**config.mk**
```make
export PLATFORM = asap7
export DESIGN_NAME = pwm_ctl_mc
export DESIGN_NICKNAME = d
export VERILOG_FILES = /design/src/rtl/pwm_ctl_mc.sv
export SDC_FILE = /design/constraint.sdc
export NUM_CORES = 1
export LEC_CHECK = 0
export BUFFER_PORTS_ARGS = -buffer_cell BUFx4_ASAP7_75t_R
export CORE_ASPECT_RATIO = 1.25
export CORE_MARGIN = 1.2
export CORE_UTILIZATION = 50
export CORNER = TC
export DETAILED_ROUTE_END_ITERATION = 8
export PLACE_DENSITY = 0.71
export SETUP_SLACK_MARGIN = 20.0
export SYNTH_ARGS = -nofsm -noshare
export SYNTH_HDL_FRONTEND = slang
export SYNTH_SLANG_ARGS = --single-unit
```
**constraint.sdc**
```tcl
# times in ps, capacitances in fF
create_clock -name clk -period 850 [get_ports clk]
set_input_delay 85 -clock clk [delete_from_list [all_inputs] [get_ports clk]]
set_output_delay 85 -clock clk [all_outputs]
set_load 1 [all_outputs]
```
**src/rtl/pwm_ctl_mc.sv**
```systemverilog
// Multi-channel PWM off-time controller: a shared update pipeline that turns a
// signed error sum into a limited step applied to one channel's clamped off-time.
module pwm_ctl_mc #(
    parameter int NCH        = 4,
    parameter int CNT_WIDTH  = 18,
    parameter int SUM_WIDTH  = 37,
    parameter int SHIFT      = 10,
    parameter int MAX_STEP   = 64,
    parameter int SS_STEP    = 2,
    parameter int START_OFF  = 100,
    parameter int MIN_OFF    = 1,
    parameter int TOTAL_TIME = 400,
    localparam int CW        = (NCH > 1) ? $clog2(NCH) : 1
) (
    input  logic                     clk,
    input  logic                     rst,
    input  logic                     upd_valid,
    input  logic [CW-1:0]            upd_ch,
    input  logic [SUM_WIDTH-1:0]     sum,
    output logic                     upd_ready,
    input  logic [NCH-1:0]           act_ctl,
    output logic [NCH*CNT_WIDTH-1:0] off_div,
    output logic                     done_valid,
    output logic [CW-1:0]            done_ch,
    output logic                     err,
    output logic [NCH-1:0]           ss_active
);

    localparam int MW = SUM_WIDTH - 1;
    localparam int RW = CNT_WIDTH + 2;

    localparam logic [CW:0]               L_NCH    = (CW+1)'(NCH);
    localparam logic [MW-1:0]             L_SS     = MW'(SS_STEP);
    localparam logic [MW-1:0]             L_MAX    = MW'(MAX_STEP);
    localparam logic [CNT_WIDTH-1:0]      L_START  = CNT_WIDTH'(START_OFF);
    localparam logic signed [RW-1:0]      L_MIN    = RW'(MIN_OFF);
    localparam logic signed [RW-1:0]      L_TOT    = RW'(TOTAL_TIME);

    typedef enum logic [1:0] {S_IDLE, S_CALC, S_CLAMP, S_WRITE} state_t;

    state_t                       r_state;
    state_t                       w_state_nxt;
    logic [CNT_WIDTH-1:0]         r_off [NCH];
    logic [NCH-1:0]               r_ss;
    logic                         r_done_valid;
    logic [CW-1:0]                r_done_ch;
    logic                         r_err;

    logic [CW-1:0]                r_ch_p0;
    logic signed [SUM_WIDTH-1:0]  r_sum_p0;
    logic signed [RW-1:0]         r_raw_p1;
    logic                         r_ssclr_p1;
    logic [CNT_WIDTH-1:0]         r_new_p2;

    logic                         w_acc;
    logic                         w_bad;
    logic [MW-1:0]                w_mag;
    logic [MW-1:0]                w_lim;
    logic [MW-1:0]                w_step;
    logic signed [RW-1:0]         w_step_s;
    logic signed [RW-1:0]         w_cur;
    logic signed [RW-1:0]         w_raw;

    // |v| in MW bits; the most-negative value has no positive twin and saturates.
    function automatic logic [MW-1:0] f_abs_sat(input logic signed [SUM_WIDTH-1:0] v);
        if (v[SUM_WIDTH-1] && (v[MW-1:0] == '0))
            return '1;
        else if (v[SUM_WIDTH-1])
            return MW'(-v);
        else
            return MW'(v);
    endfunction

    function automatic logic [CNT_WIDTH-1:0] f_clamp(input logic signed [RW-1:0] v);
        if (v < L_MIN)
            return CNT_WIDTH'(MIN_OFF);
        else if (v >= L_TOT)
            return CNT_WIDTH'(TOTAL_TIME - 1);
        else
            return CNT_WIDTH'(v);
    endfunction

    assign upd_ready  = (r_state == S_IDLE);
    assign w_acc      = upd_valid && upd_ready;
    assign w_bad      = ({1'b0, upd_ch} >= L_NCH);
    assign done_valid = r_done_valid;
    assign done_ch    = r_done_ch;
    assign err        = r_err;
    assign ss_active  = r_ss;

    genvar g;
    generate
        for (g = 0; g < NCH; g++) begin : g_out
            assign off_div[g*CNT_WIDTH +: CNT_WIDTH] = r_off[g];
        end
    endgenerate

    always_comb begin
        w_state_nxt = r_state;
        case (r_state)
            S_IDLE:  if (w_acc && !w_bad) w_state_nxt = S_CALC;
            S_CALC:  w_state_nxt = S_CLAMP;
            S_CLAMP: w_state_nxt = S_WRITE;
            S_WRITE: w_state_nxt = S_IDLE;
            default: w_state_nxt = S_IDLE;
        endcase
    end

    always_comb begin
        w_mag    = f_abs_sat(r_sum_p0) >> SHIFT;
        w_lim    = r_ss[r_ch_p0] ? L_SS : L_MAX;
        w_step   = (w_mag < w_lim) ? w_mag : w_lim;
        w_step_s = RW'(w_step);
        w_cur    = $signed({2'b00, r_off[r_ch_p0]});
        w_raw    = r_sum_p0[SUM_WIDTH-1] ? (w_cur - w_step_s) : (w_cur + w_step_s);
    end

    // p0: request capture
    always_ff @(posedge clk) begin
        if (w_acc && !w_bad) begin
            r_ch_p0  <= upd_ch;
            r_sum_p0 <= $signed(sum);
        end
    end

    // p1: step applied, p2: clamped result
    always_ff @(posedge clk) begin
        if (r_state == S_CALC) begin
            r_raw_p1   <= w_raw;
            r_ssclr_p1 <= (w_mag < L_SS);
        end
        if (r_state == S_CLAMP)
            r_new_p2 <= f_clamp(r_raw_p1);
    end

    always_ff @(posedge clk or posedge rst) begin
        if (rst) begin
            r_state      <= S_IDLE;
            r_ss         <= '1;
            r_done_valid <= 1'b0;
            r_done_ch    <= '0;
            r_err        <= 1'b0;
            for (int k = 0; k < NCH; k++)
                r_off[k] <= L_START;
        end else begin
            r_state      <= w_state_nxt;
            r_err        <= w_acc && w_bad;
            r_done_valid <= (r_state == S_WRITE);
            if (r_state == S_WRITE)
                r_done_ch <= r_ch_p0;
            // A reload on act_ctl wins over a coincident write to the same channel.
            for (int k = 0; k < NCH; k++) begin
                if (act_ctl[k]) begin
                    r_off[k] <= L_START;
                    r_ss[k]  <= 1'b1;
                end else if ((r_state == S_WRITE) && (r_ch_p0 == CW'(k))) begin
                    r_off[k] <= r_new_p2;
                    if (r_ssclr_p1)
                        r_ss[k] <= 1'b0;
                end
            end
        end
    end

endmodule

```
==> results.cfg, run 1 <==
[power]
power.switching_uw = 623.9
leakage_uw = 0.1401
ir_worst_vdd_mv = 2.790
combPwrFrac_pct = 58.4
internal_power_uw = 840.8
netSwitchingFraction_pct = 42.59
p_per_area_nw_per_um2 = 8587
p_clk_share_pct = 15.1
p_seq_share_pct = 26.5

[min_path]
min_path_type = primary input to async pin

[synth]
synth.yosys.warnings = 1
yosysTopAreaCell = DFFASRHQNx1
synth_area_leaders = DFFASRHQNx1 21%, DFFHQNx1 15%, AO21x1 7.2%
avgSynthCellArea_um2 = 0.1274
ys_types = 46
syn_inst = 1168
synth_most_common_cell = INVx1
yosys_register_bits = 159
ys_dominant_reg_cell = DFFASRHQNx1
ys_async_sr_fraction_pct = 50.94
synth_commonest_cells = 131 x INVx1, 122 x AO21x1, 113 x NAND2x1, 91 x NOR2x1, 81 x DFFASRHQNx1
syn-cell-area_um2 = 148.8
yosysSeqAreaShare_pct = 35.92
synth_top_area_share_pct = 20.63

[routing]
wire_per_inst_um = 2.377
dr.first_iter.drc_count = 228
via_per_inst = 7.634
routed_wl_um = 3504
drc_errors = 0
first_pass_iters = 4
drtAntennaViolNets = 0
via_count = 11250

[timing]
tns_ps = 0
slew_viol_final = 0
max-slew-margin-rel_pct = 15.49
finalCritPeriodShare_pct = 90.58
rsz0062_at_grt = false
max_freq_mhz = 1299
worst_pin_slew_ps = 270.4
finalClockSkew_ps = 7.740
period_minus_slack_ps = 769.9
setup_violations = 0
hold_viol = 0

[placement]
portBuffers = 125
place_hpwl_um = 2596
dp.cells = 1442
routabilityCongestion = 0.5891

[floorplanning]
core_area_um2 = 289.9
die_area_um2 = 386.7
start_util_pct = 51.34
ios = 127
rows = 70
die_y_um = 21.69
die_width_um = 17.83

[critical_path]
crit_required_ps = 922
cp-end-kind = register
critPathKind = register to register
critPathLaunchType = register
cpPeakStageDelay_ps = 89
cp_cell_sequence = AND4x2, AND4x1, AND4x1, AO21x1, OR5x1, AO21x1, OR4x1, BUFx3, OA21x2, FAx1, INVx1, FAx1, INVx1, OR3x1, AOI221x1, OR2x2, OR5x1, AO22x1, XOR2x2, OA21x2
crit_family = simple AND/OR/NAND/NOR gates
path_buf_inv = 3
cpMaxStageDelayCell = DFFHQNx1
cp_max_fo = 9
arrival_ps = 841

[cells_and_area]
fin_nets = 1369
multi_input_area_um2 = 82.99
final_cells = 1474
drive_gt1_share_pct = 30.06
register_area_um2 = 53.48
fin_util_pct = 58.85
nFillCells = 1560
diodes = 0
syn_to_final_growth_pct = 14.64

[clock_network]
clock-sinks = 159
clk_pin_slew_ps = 21
cts_root_buf = BUFx4
ctsHoldBuffers = 0
postCtsSetupBuffers = 0
cts_inserted_buffers = 17
clkLatencyLatePin_ps = 88
post_cts_resized = 0
cts_tree = built
htree_levels = 4
cts_buffer_depth = 2

[flow_run]
drv_cap = 0

[global_routing]
grt_max_degree = 76
grt.overflow.total = 0
grt_pass1_vias = 10280
grt_usage_pct = 10.77
grt_pass1_wl_um = 5412

[run_status]
status = finished clean
-- power groups by stage --
stage          sequential, uW  combinational, uW  clock (uW)
2_1_floorplan             353                789           0
3_5_place_dp              394                850           0
6_report                  388                855         221
5_1_grt                   393                892         230
4_1_cts                   388                853         222
3_3_place_gp              393                845           0
-- placed cells by master, fill, tap and decap left out, types with 33 or more instances in the layout --
cell and count:
AND2x2 48, AND3x1 33, AND4x1 41, AO21x1 122
BUFx4 126, DFFASRHQNx1 81, DFFHQNx1 76, INVx1 130
NAND2x1 113, NOR2x1 91, OA211x2 76, OR3x1 33
TIEHIx1 81
-- cell families (layout without fill, tap and decap cells) --
kind of cell,after synthesis,after routing,share of synthesized area [%]
simple gates,422,422,26.39
compound gates,321,321,24.16
other cells,2,82,0.05879
flops,159,159,35.92
xor+xnor,43,43,4.684
buf+inv,216,302,8.250
fa+ha+maj,5,5,0.5389
-- flip-flops by register name, indices dropped and copies added (netlist names) --
signal / flops
r_state: 2
r_ch_p0: 2
ss_active: 4
r_raw_p1: 20
r_ssclr_p1: 1
r_new_p2: 18
r_sum_p0: 37
done_valid: 1
off_div: 72
done_ch: 2
-- layer usage --
layer	track usage (%)	routed length, um	up-vias
M2	22.65	1183	6200
M4	2.375	295	99
M7	0	0	-
M3	24.11	1916	718
M6	0	0	0
M1	-	-	4235
M5	2.855	109	0
-- path summary, 6_finish.rpt --
path                               from      endpoint  slack (ps)  cells after the start
setup / recovery           r_sum_p0[13]  r_raw_p1[17]          80                     20
hold / removal                      rst    done_valid          10                      2
setup reg to reg           r_sum_p0[13]  r_raw_p1[17]          80                     20
hold reg to reg             r_raw_p1[5]   r_new_p2[5]          52                      1
max in group asynchronous           rst    off_div[6]         636                      3
min in group clk                sum[36]  r_sum_p0[36]          21                      2
-- worst reg2reg max path, stage by stage (launching register included) --
cell      delay, ps
DFFHQNx1         89
AND4x2           56
AND4x1           49
AND4x1           66
AO21x1           35
OR5x1            38
AO21x1           30
OR4x1            26
BUFx3            30
OA21x2           30
FAx1             23
INVx1            19
FAx1             19
INVx1            19
OR3x1            27
AOI221x1         21
OR2x2            44
OR5x1            50
AO22x1           29
XOR2x2           34
OA21x2           20
-- stage by stage --
stage	worst slack, ps	instance area (um^2)	power [uW]	hold WS (ps)
6_report	80.09	170.6	1465	10.43
5_1_grt	54.66	170.6	1514	4.465
4_1_cts	85.89	170.6	1463	8.328
3_5_place_dp	90.51	164.0	1244	57.28
3_3_place_gp	99.75	164.0	1239	56.90
2_1_floorplan	118.9	152.3	1143	53.69
-- final cells by class --
cell class | count | area share, %
inverter | 131 | 3.368
clock inverter | 11 | 1.248
tap | 140 | 2.393
sequential | 159 | 31.35
multi-input combinational | 791 | 48.65
clock buffer | 21 | 2.624
timing repair buffer | 139 | 8.265
tie | 82 | 2.103
Power figures use the tool's default switching activity.
==> run 2, diff against run 1 <==
CORE_MARGIN = 1   (was 1.2)
CORE_UTILIZATION = 60   (was 50)
PLACE_DENSITY = 0.83   (was 0.71)
SETUP_SLACK_MARGIN = 30.0   (was 20.0)
==> run 2 against run 1 <==
Compared with the run above:
- first-iteration DRC count grew 42%
- die area shrank 18%
- wire length shrank 3.1%
- critical endpoint unchanged
- largest power group unchanged
==> results.cfg, run 2 (same netlist as run 1, synthesis figures left out) <==
[power]
ir_worst_vdd_mv = 2.540
p_per_area_nw_per_um2 = 8589
leakage_uw = 0.1400

[cells_and_area]
largest_reg_flops = 72
fin_util_pct = 70.27
fin_nets = 1368
nFillCells = 1274
final_cell_mix = 130 x INVx1, 126 x BUFx4, 122 x AO21x1, 113 x NAND2x1, 91 x NOR2x1
syn_to_final_growth_pct = 14.57
final_common_cell = INVx1
register_area_um2 = 53.48
multi_input_area_um2 = 83.00
drive_gt1_share_pct = 30.08
final_cells = 1461
diodes = 0

[critical_path]
arrival_ps = 869
path_buf_inv = 2
crit_required_ps = 921
r2r_slack_ps = 52
cpMaxStageDelayCell = DFFHQNx1
crit_family = simple AND/OR/NAND/NOR gates
cp_max_fo = 10
critPathKind = register to register
cp-end-kind = register
cpPeakStageDelay_ps = 88
cp_cell_sequence = AND4x2, AND4x2, AO21x1, XNOR2x2, OR5x1, OR3x1, OR4x1, NAND2x1, OA21x2, FAx1, INVx1, FAx1, INVx1, OR3x1, AOI221x1, OR2x2, OR5x1, AO22x1, XOR2x2, OA21x2
critPathLaunchType = register

[global_routing]
grt_use_m4_pct = 2.495
grt_max_degree = 79
use_m2_pct = 26.32
top_usage_layer = M3
grt.overflow.total = 0
grt_pass1_wl_um = 5287
grt_usage_pct = 12.96
grt_pass1_vias = 10320
gr-usage-m3_pct = 29.29

[clock_network]
clk_pin_slew_ps = 19
htree_levels = 4
clkLatencyLatePin_ps = 87
cts_buffer_depth = 2
clock-sinks = 159
cts_tree = built
cts_inserted_buffers = 17
postCtsSetupBuffers = 0
cts_root_buf = BUFx4
ctsHoldBuffers = 0

[timing]
finalClockSkew_ps = 6.760
worst_slack_ps = 52.21
hold_slack_ps = 23.42
worst_pin_slew_ps = 240.6
hold_viol = 0
slew_viol_final = 0
setup_violations = 0
rsz0062_at_grt = false
max_freq_mhz = 1253
tns_ps = 0
max-slew-margin-rel_pct = 24.80
finalCritPeriodShare_pct = 93.86
period_minus_slack_ps = 797.8

[routing]
drc_errors = 0
wire_per_inst_um = 2.324
first_pass_iters = 4
routed_wl_um = 3396
via_count = 11370
dr.first_iter.drc_count = 324
via_per_inst = 7.779
drtAntennaViolNets = 0

[floorplanning]
die_y_um = 19.61
ios = 127
start_util_pct = 61.33
core_area_um2 = 242.6
die_area_um2 = 315.4
rows = 64
die_width_um = 16.09

[run_status]
status = finished clean

[placement]
routabilityCongestion = 0.5889
place_hpwl_um = 2516
dp.cells = 1429
pre_cts_slack_ps = 56.24
portBuffers = 125

[min_path]
min_path_type = primary input to register

[flow_run]
drv_cap = 0
-- run 2: cell count changes in the layout (fill, tap and decap cells not counted), sizes merged --
| cell | delta |
|---|---|
| BUF | -2 |
| CKINVDC | +2 |
| INV | -1 |
-- run 2: report_power, final --
part | leakage [uW] | total, uW | switching, uW | internal, uW
clock network | 0.00859 | 223 | 104 | 118
registers | 0.0306 | 389 | 86.8 | 303
logic | 0.101 | 852 | 433 | 419
total | 0.140 | 1460 | 624 | 840
-- run 2: what timing repair did --
action                                  4_1_cts  5_1_grt
resized for setup                             0        1
endpoints found under the setup margin        0        1
hold endpoints to repair                      0        0
-- run 2: worst paths after layout --
| check | start | end | depth (start not counted) |
|---|---|---|---|
| max in group asynchronous | rst | off_div[20] | 3 |
| worst max register to register | r_sum_p0[13] | r_raw_p1[17] | 20 |
| worst min-delay path | upd_ch[0] | r_ch_p0[0] | 2 |
| min in group asynchronous | rst | off_div[36] | 2 |
| worst min register to register | r_raw_p1[6] | r_new_p2[6] | 1 |
| worst max-delay path | r_sum_p0[13] | r_raw_p1[17] | 20 |
-- run 2: layout make-up --
| class | count | share of cell area (%) |
|---|---|---|
| Multi-Input combinational cell | 791 | 48.69 |
| Sequential cell | 159 | 31.37 |
| Timing Repair Buffer | 138 | 8.150 |
| Inverter | 131 | 3.370 |
| Clock buffer | 20 | 2.531 |
| Tap cell | 128 | 2.189 |
| Tie cell | 82 | 2.104 |
| Clock inverter | 12 | 1.599 |
-- run 2: metrics by stage --
step	total power (uW)	instance area, um^2
after global placement	1231	163.4
after global routing	1511	170.5
final	1464	170.5
after floorplan	1143	152.3
after CTS	1460	170.5
after detailed placement	1239	163.4
-- run 2: layer usage --
layer,share of wire (%),wire length [um],vias up
M1,-,-,4233
M2,31,1042,6135
M3,54,1830,856
M4,11,365,139
M5,4.6,157,2
M6,0,0,0
M7,0,0,-
==> run 3, diff against run 2 <==
MAX_ROUTING_LAYER = M5   (was unset)
==> run 3 against run 2 <==
Compared with the run above:
- setup slack improved by 1.8 ps
- non-clock buffer count did not move
- via count fell by 1.0%
- sequential power barely moved
- die area did not move
- sequential share of layout area rose by 0.078 points
- count of clock-buffer cells in the layout fell by 2
- cell count did not move
- clock power fell by 8%
- combinational power barely moved
- design area fell by 0.22%
- largest cell class unchanged
- wire length rose by 0.74%
==> results.cfg, run 3 (same netlist as run 1, synthesis figures left out) <==
[cells_and_area]
fin_nets = 1368
drive_gt1_share_pct = 30.23
final_cell_mix = 130 x INVx1, 126 x BUFx4, 122 x AO21x1, 113 x NAND2x1, 91 x NOR2x1
register_area_um2 = 53.49
final_common_cell = INVx1
syn_to_final_growth_pct = 14.32
multi_input_area_um2 = 83.02
largest_reg_flops = 72
diodes = 0
nFillCells = 1209

[clock_network]
cts_inserted_buffers = 17
cts_buffer_depth = 2
clock-sinks = 159
clkLatencyLatePin_ps = 88
htree_levels = 4
ctsHoldBuffers = 0
postCtsSetupBuffers = 0
clk_pin_slew_ps = 19
cts_tree = built
cts_root_buf = BUFx4

[timing]
hold_viol = 0
max_freq_mhz = 1256
period_minus_slack_ps = 796.0
slew_viol_final = 0
tns_ps = 0
worst_pin_slew_ps = 262.2
hold_slack_ps = 21.42
setup_violations = 0
finalClockSkew_ps = 8.364
finalCritPeriodShare_pct = 93.65
max-slew-margin-rel_pct = 18.08
rsz0062_at_grt = false

[routing]
via_count = 11250
first_pass_iters = 4
drc_errors = 0
routed_wl_um = 3421
drtAntennaViolNets = 0
dr.first_iter.drc_count = 290
via_per_inst = 7.701
wire_per_inst_um = 2.342

[floorplanning]
die_y_um = 19.61
start_util_pct = 61.33
ios = 127
rows = 64
core_area_um2 = 242.6
die_area_um2 = 315.4
die_width_um = 16.09

[run_status]
status = finished clean

[critical_path]
crit_required_ps = 923
arrival_ps = 869
critPathKind = register to register
critPathLaunchType = register
cp-end-kind = register
cp_max_fo = 10
r2r_slack_ps = 54

[power]
ir_worst_vdd_mv = 2.601
internal_power_uw = 819.5
p_per_area_nw_per_um2 = 8527
power.switching_uw = 631.0
netSwitchingFraction_pct = 43.50
leakage_uw = 0.1392
combPwrFrac_pct = 58.9
p_seq_share_pct = 26.8
p_clk_share_pct = 14.2

[flow_run]
drv_cap = 0

[global_routing]
grt_pass1_wl_um = 5274
grt_usage_pct = 16.92
grt_max_degree = 79
grt_pass1_vias = 10150
grt.overflow.total = 0

[placement]
routabilityCongestion = 0.6512
portBuffers = 125
place_hpwl_um = 2512

[min_path]
min_path_type = primary input to register
-- run 3: cell types whose count changed in the layout (fill, tap and decap cells not counted) --
| cell | previous run | this run |
|---|---|---|
| AND4x2 | 4 | 5 |
| CKINVDCx5p33 | 2 | 1 |
| DFFHQNx1 | 76 | 75 |
| AND4x1 | 40 | 39 |
| INVx4 | 1 | 0 |
| INVx6 | 2 | 1 |
| CKINVDCx8 | 1 | 3 |
| INVx8 | 2 | 3 |
| INVx5 | 1 | 3 |
| BUFx24 | 2 | 0 |
| DFFHQNx2 | 2 | 3 |
-- run 3: power groups by stage --
| stage | clock [uW] | combinational (uW) | sequential [uW] |
|---|---|---|---|
| 2_1_floorplan | 0 | 789 | 353 |
| 3_3_place_gp | 0 | 837 | 394 |
| 3_5_place_dp | 0 | 845 | 395 |
| 4_1_cts | 206 | 848 | 389 |
| 5_1_grt | 213 | 887 | 394 |
| 6_report | 206 | 855 | 389 |
-- run 3: per-stage QoR --
stage	power, uW	instances	utilization [%]	area (um^2)	setup WS, ps
4_1_cts	1443	1461	70.10	170.1	50.16
2_1_floorplan	1143	1248	-	152.3	118.9
6_report	1451	1461	70.11	170.1	54.00
3_3_place_gp	1231	1429	67.36	163.4	68.82
5_1_grt	1494	1461	70.11	170.1	31.59
3_5_place_dp	1239	1429	67.36	163.4	53.67
-- run 3: path summary, 6_finish.rpt --
path	from	to	cells past startpoint
setup / recovery	r_sum_p0[11]	r_raw_p1[17]	20
hold / removal	sum[36]	r_sum_p0[36]	2
setup reg to reg	r_sum_p0[11]	r_raw_p1[17]	20
hold reg to reg	r_raw_p1[6]	r_new_p2[6]	1
max in group asynchronous	rst	ss_active[2]	3
min in group asynchronous	rst	off_div[36]	2
-- run 3: area by class of cell --
cell class | instances | share of cell area, %
multi-input cells | 791 | 48.80
flip-flops and latches | 159 | 31.45
repair buffers | 138 | 8.168
inverters | 131 | 3.377
well taps | 128 | 2.194
tie cells | 82 | 2.109
clock buffers | 18 | 2.023
clock inverters | 14 | 1.877
-- run 3: worst max-delay path, stage by stage (launching register included) --
cell	delay, ps
DFFHQNx1	83
AND4x2	59
AND4x2	49
AO21x1	33
XNOR2x2	39
OR5x1	54
OR3x1	36
OR4x1	67
NAND2x1	23
OA21x2	28
FAx1	24
INVx1	19
FAx1	20
INVx1	19
OR3x1	26
AOI221x1	22
OR2x2	44
OR5x1	49
AO22x1	29
XOR2x2	34
OA21x2	20
-- run 3: what timing repair did --
action / in CTS / in global routing
endpoints found under the setup margin: 0 / 1
gates resized for setup: 0 / 3
endpoints found under the hold margin: 0 / 0
-- run 3: routing by layer --
metal	part of all wire (%)	vias to the layer above	wire length [um]	track usage, %
M1	-	4234	-	-
M2	31	6080	1067	26.46
M3	55	830	1865	29.58
M4	10	107	355	2.766
M5	3.9	0	133	3.878
M6	0	0	0	-
M7	0	-	0	-
